File: config.mk
export PLATFORM = ihp-sg13g2
export DESIGN_NAME = uart_rx
export DESIGN_NICKNAME = d
export VERILOG_FILES = /design/src/rtl/uart_rx.sv
export SDC_FILE = /design/constraint.sdc
export NUM_CORES = 1
export LEC_CHECK = 0
export BUFFER_PORTS_ARGS = -buffer_cell sg13g2_buf_2
export CAP_MARGIN = 30
export CORE_MARGIN = 22
export CORE_UTILIZATION = 35
export CTS_BUF_LIST = sg13g2_buf_16
export CTS_CLUSTER_SIZE = 5
export DETAILED_ROUTE_END_ITERATION = 6
export SYNTH_ARGS = -nofsm -noshare
export SYNTH_HDL_FRONTEND = slang
export SYNTH_SLANG_ARGS = --single-unit
File: constraint.sdc
create_clock -name clk -period 1 [get_ports clk]
set_input_delay 0.15 -clock clk [delete_from_list [all_inputs] [get_ports clk]]
set_output_delay 0.15 -clock clk [all_outputs]
set_load 0.05 [all_outputs]
File: src/rtl/uart_rx.sv
// 8N1 UART receiver: 2-flop synchronized line, mid-bit sampling, one-cycle byte/error strobes.
// Define UART_RX_PARITY_EN to receive 8E1 frames with a parity check.
//
// state      | meaning
// -----------+-----------------------------------------------------------
// ST_IDLE    | line idle, waiting for a 1->0 edge on the synced line
// ST_START   | confirming the start bit at mid-bit, glitches fall back
// ST_DATA    | sampling 8 data bits LSB first, one per bit period
// ST_PARITY  | sampling the even-parity bit (UART_RX_PARITY_EN only)
// ST_STOP    | sampling the stop bit and issuing the result strobe
module uart_rx #(
    parameter int CLK_FREQ  = 50_000_000,
    parameter int BAUD_RATE = 115200
) (
    input  logic       clk,
    input  logic       rst,
    input  logic       rx_i,
    output logic [7:0] rx_data_o,
    output logic       rx_valid_o,
    output logic       rx_frame_err_o,
    output logic       rx_parity_err_o,
    output logic       rx_busy_o
);

    localparam int CLKS_PER_BIT = CLK_FREQ / BAUD_RATE;
    localparam int CNT_W        = $clog2(CLKS_PER_BIT) + 1;

    // Counter restarts at 0 after each sample, so the terminal value is one
    // less than the period to keep samples exactly CLKS_PER_BIT apart.
    localparam logic [CNT_W-1:0] HALF     = CNT_W'(CLKS_PER_BIT / 2);
    localparam logic [CNT_W-1:0] BIT_LAST = CNT_W'(CLKS_PER_BIT - 1);

    localparam logic [2:0] ST_IDLE   = 3'd0;
    localparam logic [2:0] ST_START  = 3'd1;
    localparam logic [2:0] ST_DATA   = 3'd2;
`ifdef UART_RX_PARITY_EN
    localparam logic [2:0] ST_PARITY = 3'd3;
`endif
    localparam logic [2:0] ST_STOP   = 3'd4;

    logic             r_sync1;
    logic             r_rxs;
    logic             r_rxs_d;
    logic [2:0]       r_state;
    logic [CNT_W-1:0] r_clk_cnt;
    logic [2:0]       r_bit_cnt;
    logic [7:0]       r_shift;
    logic [7:0]       r_data;
    logic             r_valid;
    logic             r_frame_err;
    logic             r_busy;

    logic             w_fall;
    logic             w_tick;
    logic             w_par_bad;

    assign w_fall = r_rxs_d & ~r_rxs;
    assign w_tick = (r_clk_cnt == BIT_LAST);

`ifdef UART_RX_PARITY_EN
    logic r_par_bit;
    logic r_parity_err;

    assign w_par_bad       = (^r_shift) != r_par_bit;
    assign rx_parity_err_o = r_parity_err;
`else
    assign w_par_bad       = 1'b0;
    assign rx_parity_err_o = 1'b0;
`endif

    always_ff @(posedge clk) begin
        if (rst) begin
            r_sync1 <= 1'b1;
            r_rxs   <= 1'b1;
            r_rxs_d <= 1'b1;
        end else begin
            r_sync1 <= rx_i;
            r_rxs   <= r_sync1;
            r_rxs_d <= r_rxs;
        end
    end

    always_ff @(posedge clk) begin
        if (rst) begin
            r_state     <= ST_IDLE;
            r_clk_cnt   <= '0;
            r_bit_cnt   <= '0;
            r_shift     <= '0;
            r_data      <= '0;
            r_valid     <= 1'b0;
            r_frame_err <= 1'b0;
            r_busy      <= 1'b0;
`ifdef UART_RX_PARITY_EN
            r_par_bit    <= 1'b0;
            r_parity_err <= 1'b0;
`endif
        end else begin
            r_valid     <= 1'b0;
            r_frame_err <= 1'b0;
`ifdef UART_RX_PARITY_EN
            r_parity_err <= 1'b0;
`endif
            case (r_state)
                ST_IDLE: begin
                    if (w_fall) begin
                        r_state   <= ST_START;
                        r_clk_cnt <= '0;
                        r_busy    <= 1'b1;
                    end
                end

                ST_START: begin
                    if (r_clk_cnt == HALF) begin
                        r_clk_cnt <= '0;
                        r_bit_cnt <= '0;
                        if (!r_rxs) begin
                            r_state <= ST_DATA;
                        end else begin
                            r_state <= ST_IDLE;
                            r_busy  <= 1'b0;
                        end
                    end else begin
                        r_clk_cnt <= r_clk_cnt + 1'b1;
                    end
                end

                ST_DATA: begin
                    if (w_tick) begin
                        r_clk_cnt <= '0;
                        r_shift   <= {r_rxs, r_shift[7:1]};
                        if (r_bit_cnt == 3'd7) begin
`ifdef UART_RX_PARITY_EN
                            r_state <= ST_PARITY;
`else
                            r_state <= ST_STOP;
`endif
                        end else begin
                            r_bit_cnt <= r_bit_cnt + 1'b1;
                        end
                    end else begin
                        r_clk_cnt <= r_clk_cnt + 1'b1;
                    end
                end

`ifdef UART_RX_PARITY_EN
                ST_PARITY: begin
                    if (w_tick) begin
                        r_clk_cnt <= '0;
                        r_par_bit <= r_rxs;
                        r_state   <= ST_STOP;
                    end else begin
                        r_clk_cnt <= r_clk_cnt + 1'b1;
                    end
                end
`endif

                // Leave at mid-stop-bit so a start bit right behind it is caught.
                ST_STOP: begin
                    if (w_tick) begin
                        r_clk_cnt <= '0;
                        r_state   <= ST_IDLE;
                        r_busy    <= 1'b0;
                        if (!r_rxs) begin
                            r_frame_err <= 1'b1;
                        end else if (w_par_bad) begin
`ifdef UART_RX_PARITY_EN
                            r_parity_err <= 1'b1;
`endif
                        end else begin
                            r_data  <= r_shift;
                            r_valid <= 1'b1;
                        end
                    end else begin
                        r_clk_cnt <= r_clk_cnt + 1'b1;
                    end
                end

                default: begin
                    r_state   <= ST_IDLE;
                    r_clk_cnt <= '0;
                    r_busy    <= 1'b0;
                end
            endcase
        end
    end

    assign rx_data_o      = r_data;
    assign rx_valid_o     = r_valid;
    assign rx_frame_err_o = r_frame_err;
    assign rx_busy_o      = r_busy;

endmodule

Yosys cells after proc, flatten, opt, wreduce, memory -nomap -nowiden
Cells that the tools add are included.
- reduce and logical (&&, ||, !) cells: 9
- mux-type cells: 22
- bitwise operators: 5
- add/subtract/negate cells: 2
- equality and inequality tests: 13
- operator list (kind ; number):
    $mux W10 ; 3
    $pmux W10 S3 ; 1
    $mux W3 ; 8
    $ne A2 B2 Y1 const B ; 7
    $pmux W3 S4 ; 1
    $add A10 B1 Y10 const B ; 1
    $eq A10 B8 Y1 const B ; 1
    $eq A10 B9 Y1 const B ; 1
    $reduce_and A5 Y1 ; 2
    $eq A3 B3 Y1 const B ; 2
    $mux W1 ; 6
    $pmux W3 S2 ; 1
    $not A1 Y1 ; 4
    $pmux W1 S4 ; 1
    $reduce_and A4 Y1 ; 1
    $add A3 B1 Y3 const B ; 1
    $eq A3 B1 Y1 const B ; 1
    $eq A3 B2 Y1 const B ; 1
    $logic_not A3 Y1 ; 1
    $reduce_and A3 Y1 ; 1
    $reduce_or A3 Y1 ; 1
    $mux W2 ; 1
    $reduce_and A2 Y1 ; 1
    $reduce_bool A2 Y1 ; 1
    2 further kinds ; 2
- bits in registers: 38
- output and inout port bits: 12
- input bits: 3
- word-level logic and storage cells: 62

Longest topological paths before layout
Gate-level depths: netlist of the first run.
- word-level depth: 4
- gate-level depth with buffers: 7
- depth with buffers taken out: 5

Worst setup path after synthesis of the first run
Ideal clock, no wire load.
- path kind: reg2reg
- start: register r_state[0]
- end: register r_state[2]
- period minus slack after synthesis: 1.072 ns
- arrival: 0.933 ns
- data required time: 0.861 ns
- buffers on the path: 0
- cell stages (with the launch flop): 6
- setup slack: -0.072 ns
- library setup time: 0.139 ns
- cell sequence: dfrbpq_1 nand3_1 or4_1 a221oi_1 nand2_2 a221oi_1
- longest elaborated chain between the ends: 3
- elaborated cells between the ends (all ways): 11
- classes of those cells: eq/ne: 8; mux: 1; reduce/logical: 2
- RTL lines (element ; line ; RTL):
    start: declaration ; 44 ; logic [2:0] r_state;
    start signal: assignment ; 85 ; r_state <= ST_IDLE;
    start signal: assignment ; 106 ; r_state <= ST_START;
    start signal: assignment ; 117 ; r_state <= ST_DATA;
    $eq A3 B1 Y1 (tied with other cells) ; 103 ; case (r_state)
    $ne A2 B2 Y1 (no source line) ; -- ;
    $reduce_and A5 Y1 (no source line) ; -- ;
Parallel ways exist; a longest one is shown, timed or not.
A chain may end at the register's enable or synchronous reset.

Worst setup path in the final report of the first run
- start: register r_clk_cnt[3]
- end: register r_bit_cnt[1]
- longest elaborated chain between the ends: 3
- elaborated cells between the ends (all ways): 5
- classes of those cells: eq/ne: 4; reduce/logical: 1
- RTL lines (element ; line ; RTL):
    start: declaration ; 45 ; logic [CNT_W-1:0] r_clk_cnt;
    start signal: assignment ; 123 ; r_clk_cnt <= r_clk_cnt + 1'b1;
    start signal: assignment ; 141 ; r_clk_cnt <= r_clk_cnt + 1'b1;
    start signal: assignment ; 174 ; r_clk_cnt <= r_clk_cnt + 1'b1;
    $eq A10 B8 Y1 or $eq A10 B9 Y1 (tied branches) ; 113, 58 ;
    $ne A2 B2 Y1 (no source line) ; -- ;
    $reduce_and A4 Y1 (no source line) * ; -- ;
    end signal: assignment ; 138 ; r_bit_cnt <= r_bit_cnt + 1'b1;
    end: declaration ; 46 ; logic [2:0] r_bit_cnt;
Mark *: on every way between the ends. The rest lies on a longest branch, timed or not.

==> results by group, run 1 <==
Run status
  • Status: finished, violations left
  • Failing checks: negative setup slack

Setup path
  • CP dominant cell by count: buf_1
  • Max stage delay cell, worst path: dfrbpq_2
  • Arrival @ worst endpoint: 1.17 ns
  • CP Launch Type: flip-flop
  • Kind of critical path: reg2reg
  • CP Cell Sequence: nand2b_1 -> buf_1 -> nor4_1 -> buf_2 -> a22oi_1 -> buf_1 -> nor4_2 -> nand3b_1
  • Critical Path Fanout Max: 4
  • Worst path required time: 1.05 ns
  • CP bufs+invs: 3
  • Setup crit end kind: flip-flop
  • CP max stage delay: 0.20 ns
  • Crit-path leading delay family: simple AND/OR/NAND/NOR gates

Layout
  • Final nets: 365
  • Antenna cell count: 0
  • Share of layout cells above drive strength 1: 35.4%
  • Final Cell Area: 5470 um2
  • Area delta synth->final: 49.5%
  • Fillers: 558
  • Final Util: 54.7%

Synthesis
  • Syn Inst Count: 228
  • Main combinational cell family by area after synthesis: simple AND/OR/NAND/NOR gates
  • Simple-gate share of the synthesized area: 29.1%
  • Seq/Total Area, Yosys: 50.9%
  • Mean post-synth cell area: 16.0 um2
  • XOR/XNOR Fraction of Synth Area: 3.97%
  • Post-synth cell types: 37
  • Compound-cell area share of the yosys netlist: 10.6%
  • Yosys Warn Count: 1
  • Synth top area share: 50.9%
  • Top post-synthesis cells by area: dfrbpq_1, nand2_1, a21oi_1
  • Netlist Area Pre-Place: 3660 um2
  • Mux cell area share after synthesis: 0.496%
  • Area leader, netlist: dfrbpq_1
  • Yosys reg bits: 38

STA
  • Max-fanout violation count: 0
  • Max Fclk: 890 MHz
  • Setup TNS: -3.03 ns
  • Final hold violation count: 0
  • Final setup fails: 34
  • Slew @ Worst Pin: 0.231 ns
  • Period minus WS final: 1.12 ns
  • Final period utilization: 112%
  • Slew HR: 90.8%
  • RSZ-0062 raised after global routing: true
  • Max-slew violations: 0
  • Fin worst setup slack: -0.124 ns
  • Worst Clk Skew: 0.00909 ns

Placement
  • Final HPWL DP: 5250 um
  • DP Area: 4480 um2
  • GP Congestion: 0.480
  • Number of I/O port buffers: 13

Route
  • Avg WL per Cell: 20.6 um
  • WL Metal2: 4470 um
  • DRT antenna net count: 0
  • Total number of vias: 1944
  • Metal3 WL: 2930 um
  • Final WL: 7550 um
  • Drc violations: 0
  • Metal4 WL: 140 um
  • Drt first-iter violations: 122
  • Vias per inst: 5.30
  • TritonRoute pass-1 iters: 4

CTS
  • Worst skew pair latency: 0.16 ns
  • Clk buf depth: 2
  • Root Buffer: buf_16
  • CTS tree: built
  • Max H-tree Level: 3
  • CTS Sinks: 38
  • Hold-fix buffers, CTS: 0
  • Worst-path clk slew: 0.02 ns
  • Num CTS Buffers: 9

Pwr
  • Total power draw: 5.26 mW
  • Max IR drop VDD: 0.00764 V
  • Leak Pwr: 317 nW
  • Pwr per Cell Area: 961 nW/um2

Floorplan
  • Initial core utilization: 36.6%
  • Die Area: 21400 um2
  • Core area: 10000 um2
  • Tap cell count: 0
  • Die Y: 146 um
  • Std cell rows: 26
  • Die X: 146 um
  • I/O pins: 15

Hold path
  • Hold Path Class: in2reg

GRT
  • Vias in the first global route: 1931
  • Antenna violations before repair: 0
  • Total grt overflow: 0
  • First-pass GRT wire length: 11600 um
  • Overall Global Routing Usage: 4.83%
  • Largest net degree at the start of global routing: 9

Run
  • Max Cap Viol: 0
## repair_timing
action                     in CTS  in global routing
setup buffers                  10                 11
resized for setup              40                 42
pin swaps                      49                 27
setup endpoints to repair      35                 35
gates cloned                    0                  0
## flip-flops by register name, indices dropped and copies added, names as in the netlist
| signal | flops |
|---|---|
| r_bit_cnt | 3 |
| r_clk_cnt | 10 |
| r_rxs | 1 |
| r_rxs_d | 1 |
| r_shift | 8 |
| r_state | 3 |
| r_sync1 | 1 |
| rx_busy_o | 1 |
| rx_data_o | 8 |
| rx_frame_err_o | 1 |
| rx_valid_o | 1 |
## cell type report
class                      instances  area, um2  share of cell area, %
clock inverter                     7       38.1                  0.697
clock buffer                       9        408                   7.47
inverter                          10       58.1                   1.06
multi-input combinational        167       1920                   35.1
timing repair buffer              97        882                   16.1
tie                               39        283                   5.18
sequential                        38       1880                   34.4
## layout by cell type (no fill, tap or decap), types with 9 or more instances in the layout
cell,netlist,layout
dfrbpq_2,0,9
buf_16,0,9
tiehi,1,38
dfrbpq_1,38,29
nand2_2,1,33
buf_1,6,61
a21oi_2,0,17
inv_1,9,15
buf_2,3,27
## cells by family (layout without fill, tap and decap cells)
group | count (synthesis) | count (layout)
xor+xnor | 10 | 10
simple gates | 117 | 117
other cells | 2 | 39
buf+inv | 21 | 123
flops | 38 | 38
compound gates | 39 | 39
mux | 1 | 1
## path summary, 6_finish.rpt
path                start      endpoint  slack [ns]  depth (start not counted)
max          r_clk_cnt[3]  r_bit_cnt[1]       -0.12                          8
min                  rx_i       r_sync1        0.15                          2
max reg2reg  r_clk_cnt[3]  r_bit_cnt[1]       -0.12                          8
min reg2reg       r_sync1         r_rxs        0.28                          1
## synth_stat cells (all sizes together)
library cell	n
o21ai	7
nand4	6
xor2	3
nand2	41
a22oi	2
nor4	6
xnor2	7
nand2b	7
nor2	11
buf	11
nand3b	1
dfrbpq	38
a221oi	5
tiehi	1
and2	7
nor2b	5
a21oi	24
and4	3
and3	1
a21o	1
nand3	8
nor3	13
or2	6
inv	10
tielo	1
mux2	1
or4	2
## through the flow
| stage | instances | hold WS, ns | setup WS (ns) |
|---|---|---|---|
| 5_1_grt | 367 | 0.142 | -0.195 |
| 3_5_place_dp | 333 | 0.274 | -0.159 |
| 4_1_cts | 359 | 0.147 | -0.0773 |
| 6_report | 367 | 0.154 | -0.124 |
| 3_3_place_gp | 333 | 0.273 | -0.119 |
| 2_1_floorplan | 265 | 0.255 | -0.0121 |
## worst reg2reg max path, delay by kind of cell (launching register included)
family	cells	stage delay (ns)
flip-flops	1	0.20
buffers and inverters	3	0.30
AO/OA/AOI/OAI	1	0.11
AND/OR/NAND/NOR	4	0.38
## per-layer routing
layer,global-route usage [%],share of wire (%),vias to the layer above
Metal1,-,-,1053
Metal2,13.1,59,851
Metal3,6.94,39,38
Metal4,0,1.9,2
Metal5,0,0.093,-
## power breakdown
group	internal, mW	total, mW	switching [mW]
combinational	0.534	1.17	0.634
clock	1.33	1.85	0.526
sequential	2.18	2.24	0.0530
total	4.04	5.26	1.21
Note: power is estimated with default switching activity, not from simulation.
==> run 2, diff against run 1 <==
- CORE_UTILIZATION: 35 -> 53
- PLACE_DENSITY: unset -> 0.77
- RECOVER_POWER: unset -> 50
==> run 2 against run 1 <==
The run still ends with negative setup slack unresolved. Fmax decreased by 1.9%. Clock power hardly changed. Register-to-register slack worse by 0.02 ns. Count of clock-buffer cells in the layout stayed put. Global-route usage grew 2.4 points. Routed wire length grew 13%. Largest power group unchanged.
==> results by group, run 2 (synthesis results as in run 1) <==
Hold path
  • WHS Endpoint: r_sync1
  • Hold wc startpoint: rx_i
  • Hold Path Class: in2reg
  • Hold path cells: 2

STA
  • Final setup fails: 35
  • Max-slew violations: 0
  • Max Fclk: 873 MHz
  • Min Hold Slack: 0.155 ns
  • Slew HR: 90.0%
  • RSZ-0062 raised after global routing: true
  • Period minus WS final: 1.15 ns
  • Fin worst setup slack: -0.146 ns
  • Max-fanout violation count: 0
  • Slew @ Worst Pin: 0.250 ns
  • Worst Clk Skew: 0.00362 ns
  • Final hold violation count: 0
  • Final period utilization: 115%

Route
  • Total number of vias: 2115
  • DRT antenna net count: 0
  • Top Layer Used: Metal5
  • Drc violations: 0
  • WL Metal2: 4630 um
  • Vias per inst: 5.81
  • Metal3 WL: 3290 um
  • TritonRoute pass-1 iters: 4
  • Avg WL per Cell: 23.5 um
  • Final WL: 8550 um
  • Metal4 WL: 614 um
  • Drt first-iter violations: 134

GRT
  • Largest net degree at the start of global routing: 9
  • Overall Global Routing Usage: 7.25%
  • Antenna violations before repair: 0
  • First-pass GRT wire length: 12900 um
  • Total grt overflow: 0
  • Vias in the first global route: 2062

Pwr
  • Total power draw: 5.29 mW
  • Pwr per Cell Area: 973 nW/um2
  • Leak Pwr: 120 nW
  • Max IR drop VDD: 0.0205 V

Floorplan
  • Die Area: 16100 um2
  • I/O pins: 15
  • Die Y: 127 um
  • Die X: 127 um
  • Std cell rows: 21
  • Tap cell count: 0
  • Initial core utilization: 55.8%
  • Core area: 6550 um2

Setup path
  • Kind of critical path: reg2reg
  • R2r startpoint: r_clk_cnt[5]
  • Flop2flop setup slack: -0.15 ns
  • Critical Path Fanout Max: 4
  • FF-to-FF End: r_bit_cnt[1]
  • FF-to-FF path depth: 7
  • Setup crit end kind: flip-flop
  • Worst path required time: 1.04 ns
  • CP Launch Type: flip-flop
  • Arrival @ worst endpoint: 1.19 ns

CTS
  • Clk buf depth: 2
  • Worst-path clk slew: 0.02 ns
  • Num CTS Buffers: 9
  • Max H-tree Level: 3
  • Root Buffer: buf_16
  • CTS tree: built
  • CTS Sinks: 38
  • Worst skew pair latency: 0.16 ns

Run
  • Max Cap Viol: 0

Placement
  • DP Area: 4490 um2
  • GP Congestion: 0.476
  • Final HPWL DP: 5200 um
  • Number of I/O port buffers: 13

Layout
  • Most flop-heavy register: r_clk_cnt
  • Largest register FFs: 10
  • Area delta synth->final: 48.5%
  • Final nets: 363
  • Final Util: 82.9%
  • Antenna cell count: 0
  • Fillers: 216
  • Final Cell Area: 5430 um2
  • Total area of sequential cells: 1880 um2
  • Most frequent cells in the layout: buf_1, tiehi, nand2_2, dfrbpq_1, buf_2
  • Leading cell type in the layout, fill and taps excluded: buf_1
  • Share of layout cells above drive strength 1: 34.3%
  • Multi-input gate area: 1900 um2

Run status
  • Status: finished, violations left
  • Failing checks: negative setup slack
==> run 2: cell types whose count changed in the layout (fill, tap and decap cells not counted), sizes merged <==
cell  before  now
buf      106  104
inv       17   16
==> run 2: metal layers <==
metal   track usage [%]  vias to the layer above
Metal2             20.5                      965
Metal5                0                        -
Metal4                0                        2
Metal3             9.89                      103
Metal1                -                     1045
==> run 2: worst max path at each step <==
stage | start | to | cells after the start
after global placement | r_clk_cnt[9] | r_clk_cnt[5] | 5
after global routing | r_clk_cnt[5] | rx_data_o[3] | 7
after CTS | r_clk_cnt[5] | r_bit_cnt[2] | 6
after detailed placement | r_clk_cnt[4] | r_clk_cnt[5] | 6
after floorplan | r_state[0] | r_state[2] | 5
final | r_clk_cnt[5] | r_bit_cnt[1] | 7
==> run 2: what timing repair did <==
item / CTS / global route
setup endpoints to repair: 33 / 35
cloned: 0 / 0
hold buffers: 0 / 0
pin swaps: 50 / 14
setup buffers: 10 / 7
gates resized for setup: 61 / 16
==> run 2: final cells by class <==
cell class	count	share of cell area [%]
multi-input cells	167	35.0
clock inverters	6	0.601
clock buffers	9	7.52
inverters	10	1.07
flip-flops and latches	38	34.6
tie cells	39	5.21
repair buffers	95	16.0
==> run 2: power breakdown <==
part           switching [mW]  internal [mW]
Combinational           0.659          0.546
Sequential             0.0499           2.18
Clock                   0.525           1.32
Total                    1.23           4.05
==> run 2: critical path, stage by stage, from the launching register on <==
cell and delay, ns:
dfrbpq_2 0.19, nor2b_2 0.11, and4_2 0.21, buf_1 0.10, a22oi_1 0.10, buf_2 0.11
nor4_2 0.10, nand3b_1 0.10
==> run 2: stage by stage <==
| stage | TNS [ns] | std cells | setup WS (ns) |
|---|---|---|---|
| after global placement | -1.71 | 332 | -0.136 |
| after global routing | -5.28 | 364 | -0.200 |
| after CTS | -1.74 | 357 | -0.102 |
| after detailed placement | -2.06 | 332 | -0.140 |
| after floorplan | -0.0291 | 265 | -0.0121 |
| final | -3.14 | 364 | -0.146 |
==> run 3, diff against run 2 <==
- SETUP_SLACK_MARGIN: unset -> 0.02
==> run 3 against run 2 <==
The run still ends with negative setup slack unresolved. Die area unchanged. Core utilization rose by 2.2 points. Critical path type unchanged. Register-to-register slack got worse by 0.04 ns. Routed wire length grew 2.4%. First-iteration DRC count increased by 37%. Via count increased by 1.3%.
==> results by group, run 3 (synthesis results as in run 1) <==
Pwr
  • Total power draw: 5.32 mW
  • Pwr per Cell Area: 955 nW/um2
  • Leak Pwr: 114 nW
  • Max IR drop VDD: 0.00746 V

STA
  • Max-fanout violation count: 0
  • Fin worst setup slack: -0.183 ns
  • Slew @ Worst Pin: 0.231 ns
  • Final hold violation count: 0
  • Final setup fails: 33
  • Worst Clk Skew: 0.00302 ns
  • RSZ-0062 raised after global routing: true
  • Max Fclk: 846 MHz
  • Max-slew violations: 0
  • Slew HR: 90.8%
  • Setup TNS: -3.67 ns
  • Final period utilization: 118%
  • Period minus WS final: 1.18 ns

GRT
  • Vias in the first global route: 2131
  • Largest net degree at the start of global routing: 9
  • Antenna violations before repair: 0
  • Overall Global Routing Usage: 7.26%
  • First-pass GRT wire length: 13000 um
  • Total grt overflow: 0

Route
  • Final WL: 8760 um
  • DRT antenna net count: 0
  • Total number of vias: 2143
  • Metal4 WL: 733 um
  • Vias per inst: 5.68
  • TritonRoute pass-1 iters: 4
  • Drt first-iter violations: 184
  • Avg WL per Cell: 23.2 um
  • Metal3 WL: 3380 um
  • Drc violations: 0
  • WL Metal2: 4650 um

Placement
  • GP Congestion: 0.476
  • Number of I/O port buffers: 13
  • Final HPWL DP: 5240 um
  • Dpl ws: -0.183 ns

Floorplan
  • Die Y: 127 um
  • Tap cell count: 0
  • I/O pins: 15
  • Initial core utilization: 55.8%
  • Core area: 6550 um2
  • Die Area: 16100 um2
  • Die X: 127 um
  • Std cell rows: 21

Setup path
  • Kind of critical path: reg2reg
  • Max stage delay cell, worst path: and4_2
  • R2r startpoint: r_clk_cnt[6]
  • CP Cell Sequence: buf_1 -> nor2b_2 -> and4_2 -> a22oi_1 -> buf_1 -> nor4_1 -> nand3b_1
  • CP bufs+invs: 2
  • CP Launch Point: r_clk_cnt[6]
  • Worst path required time: 1.04 ns
  • Arrival @ worst endpoint: 1.22 ns
  • Critical Path Fanout Max: 7
  • CP max stage delay: 0.23 ns
  • Crit-path leading delay family: simple AND/OR/NAND/NOR gates
  • Setup crit end kind: flip-flop
  • CP Launch Type: flip-flop
  • CP dominant cell by count: buf_1

Layout
  • Most flop-heavy register: r_clk_cnt
  • Final nets: 375
  • Most frequent cells in the layout: buf_1, tiehi, nand2_2
  • Antenna cell count: 0
  • Largest register FFs: 10
  • Share of layout cells above drive strength 1: 35.5%
  • Fillers: 201
  • Area delta synth->final: 52.4%
  • Leading cell type in the layout, fill and taps excluded: buf_1

CTS
  • Root Buffer: buf_16
  • Worst-path clk slew: 0.02 ns
  • Num CTS Buffers: 9
  • Worst skew pair latency: 0.16 ns
  • CTS Sinks: 38
  • Clk buf depth: 2
  • Max H-tree Level: 3
  • CTS tree: built

Run status
  • Status: finished, violations left
  • Failing checks: negative setup slack

Hold path
  • Hold wc startpoint: rx_i
  • Hold Path Class: in2reg

Run
  • Max Cap Viol: 0
[run 3: cell type report]
type / instances / area (um2) / share of cell area, %
Clock inverter: 7 / 38.1 / 0.683
Timing Repair Buffer: 107 / 931 / 16.7
Tie cell: 39 / 283 / 5.08
Inverter: 10 / 58.1 / 1.04
Sequential cell: 38 / 1880 / 33.7
Clock buffer: 9 / 408 / 7.32
Multi-Input combinational cell: 167 / 1980 / 35.4
[run 3: what timing repair did]
action / CTS / global route
hold buffers: 0 / 0
setup endpoints to repair: 33 / 34
pin swaps: 24 / 36
setup buffers: 13 / 17
gates resized for setup: 42 / 39
hold endpoints to repair: 0 / 0
[run 3: worst reg2reg max path, stage delays in order (launching register included)]
cell and delay [ns]:
dfrbpq_2 0.20, buf_1 0.08, nor2b_2 0.06, and4_2 0.23
a22oi_1 0.13, buf_1 0.10, nor4_1 0.14, nand3b_1 0.11
[run 3: routing by layer]
layer / up-vias / GRT usage, % / share of wire [%]
Metal5: - / 0 / 0
Metal4: 0 / 0.561 / 8.4
Metal3: 114 / 10.2 / 39
Metal2: 956 / 19.5 / 53
Metal1: 1073 / - / -
[run 3: worst paths after layout]
check                 end  slack (ns)  cells after the start
min reg2reg         r_rxs        0.28                      1
max reg2reg  r_bit_cnt[1]       -0.18                      7
max          r_bit_cnt[1]       -0.18                      7
min               r_sync1        0.16                      2
[run 3: per-stage QoR]
stage | hold WS (ns) | util [%] | instance area (um2) | instances
6_report | 0.155 | 85.1 | 5580 | 377
3_5_place_dp | 0.271 | 69.0 | 4520 | 332
2_1_floorplan | 0.255 | - | 3990 | 265
5_1_grt | 0.149 | 85.1 | 5580 | 377
3_3_place_gp | 0.267 | 69.0 | 4520 | 332
4_1_cts | 0.148 | 80.3 | 5260 | 361
[run 3: power by group]
part | total [mW] | internal, mW | switching (mW)
Clock | 1.86 | 1.33 | 0.530
Sequential | 2.24 | 2.18 | 0.0582
Combinational | 1.23 | 0.534 | 0.693
Total | 5.32 | 4.04 | 1.28
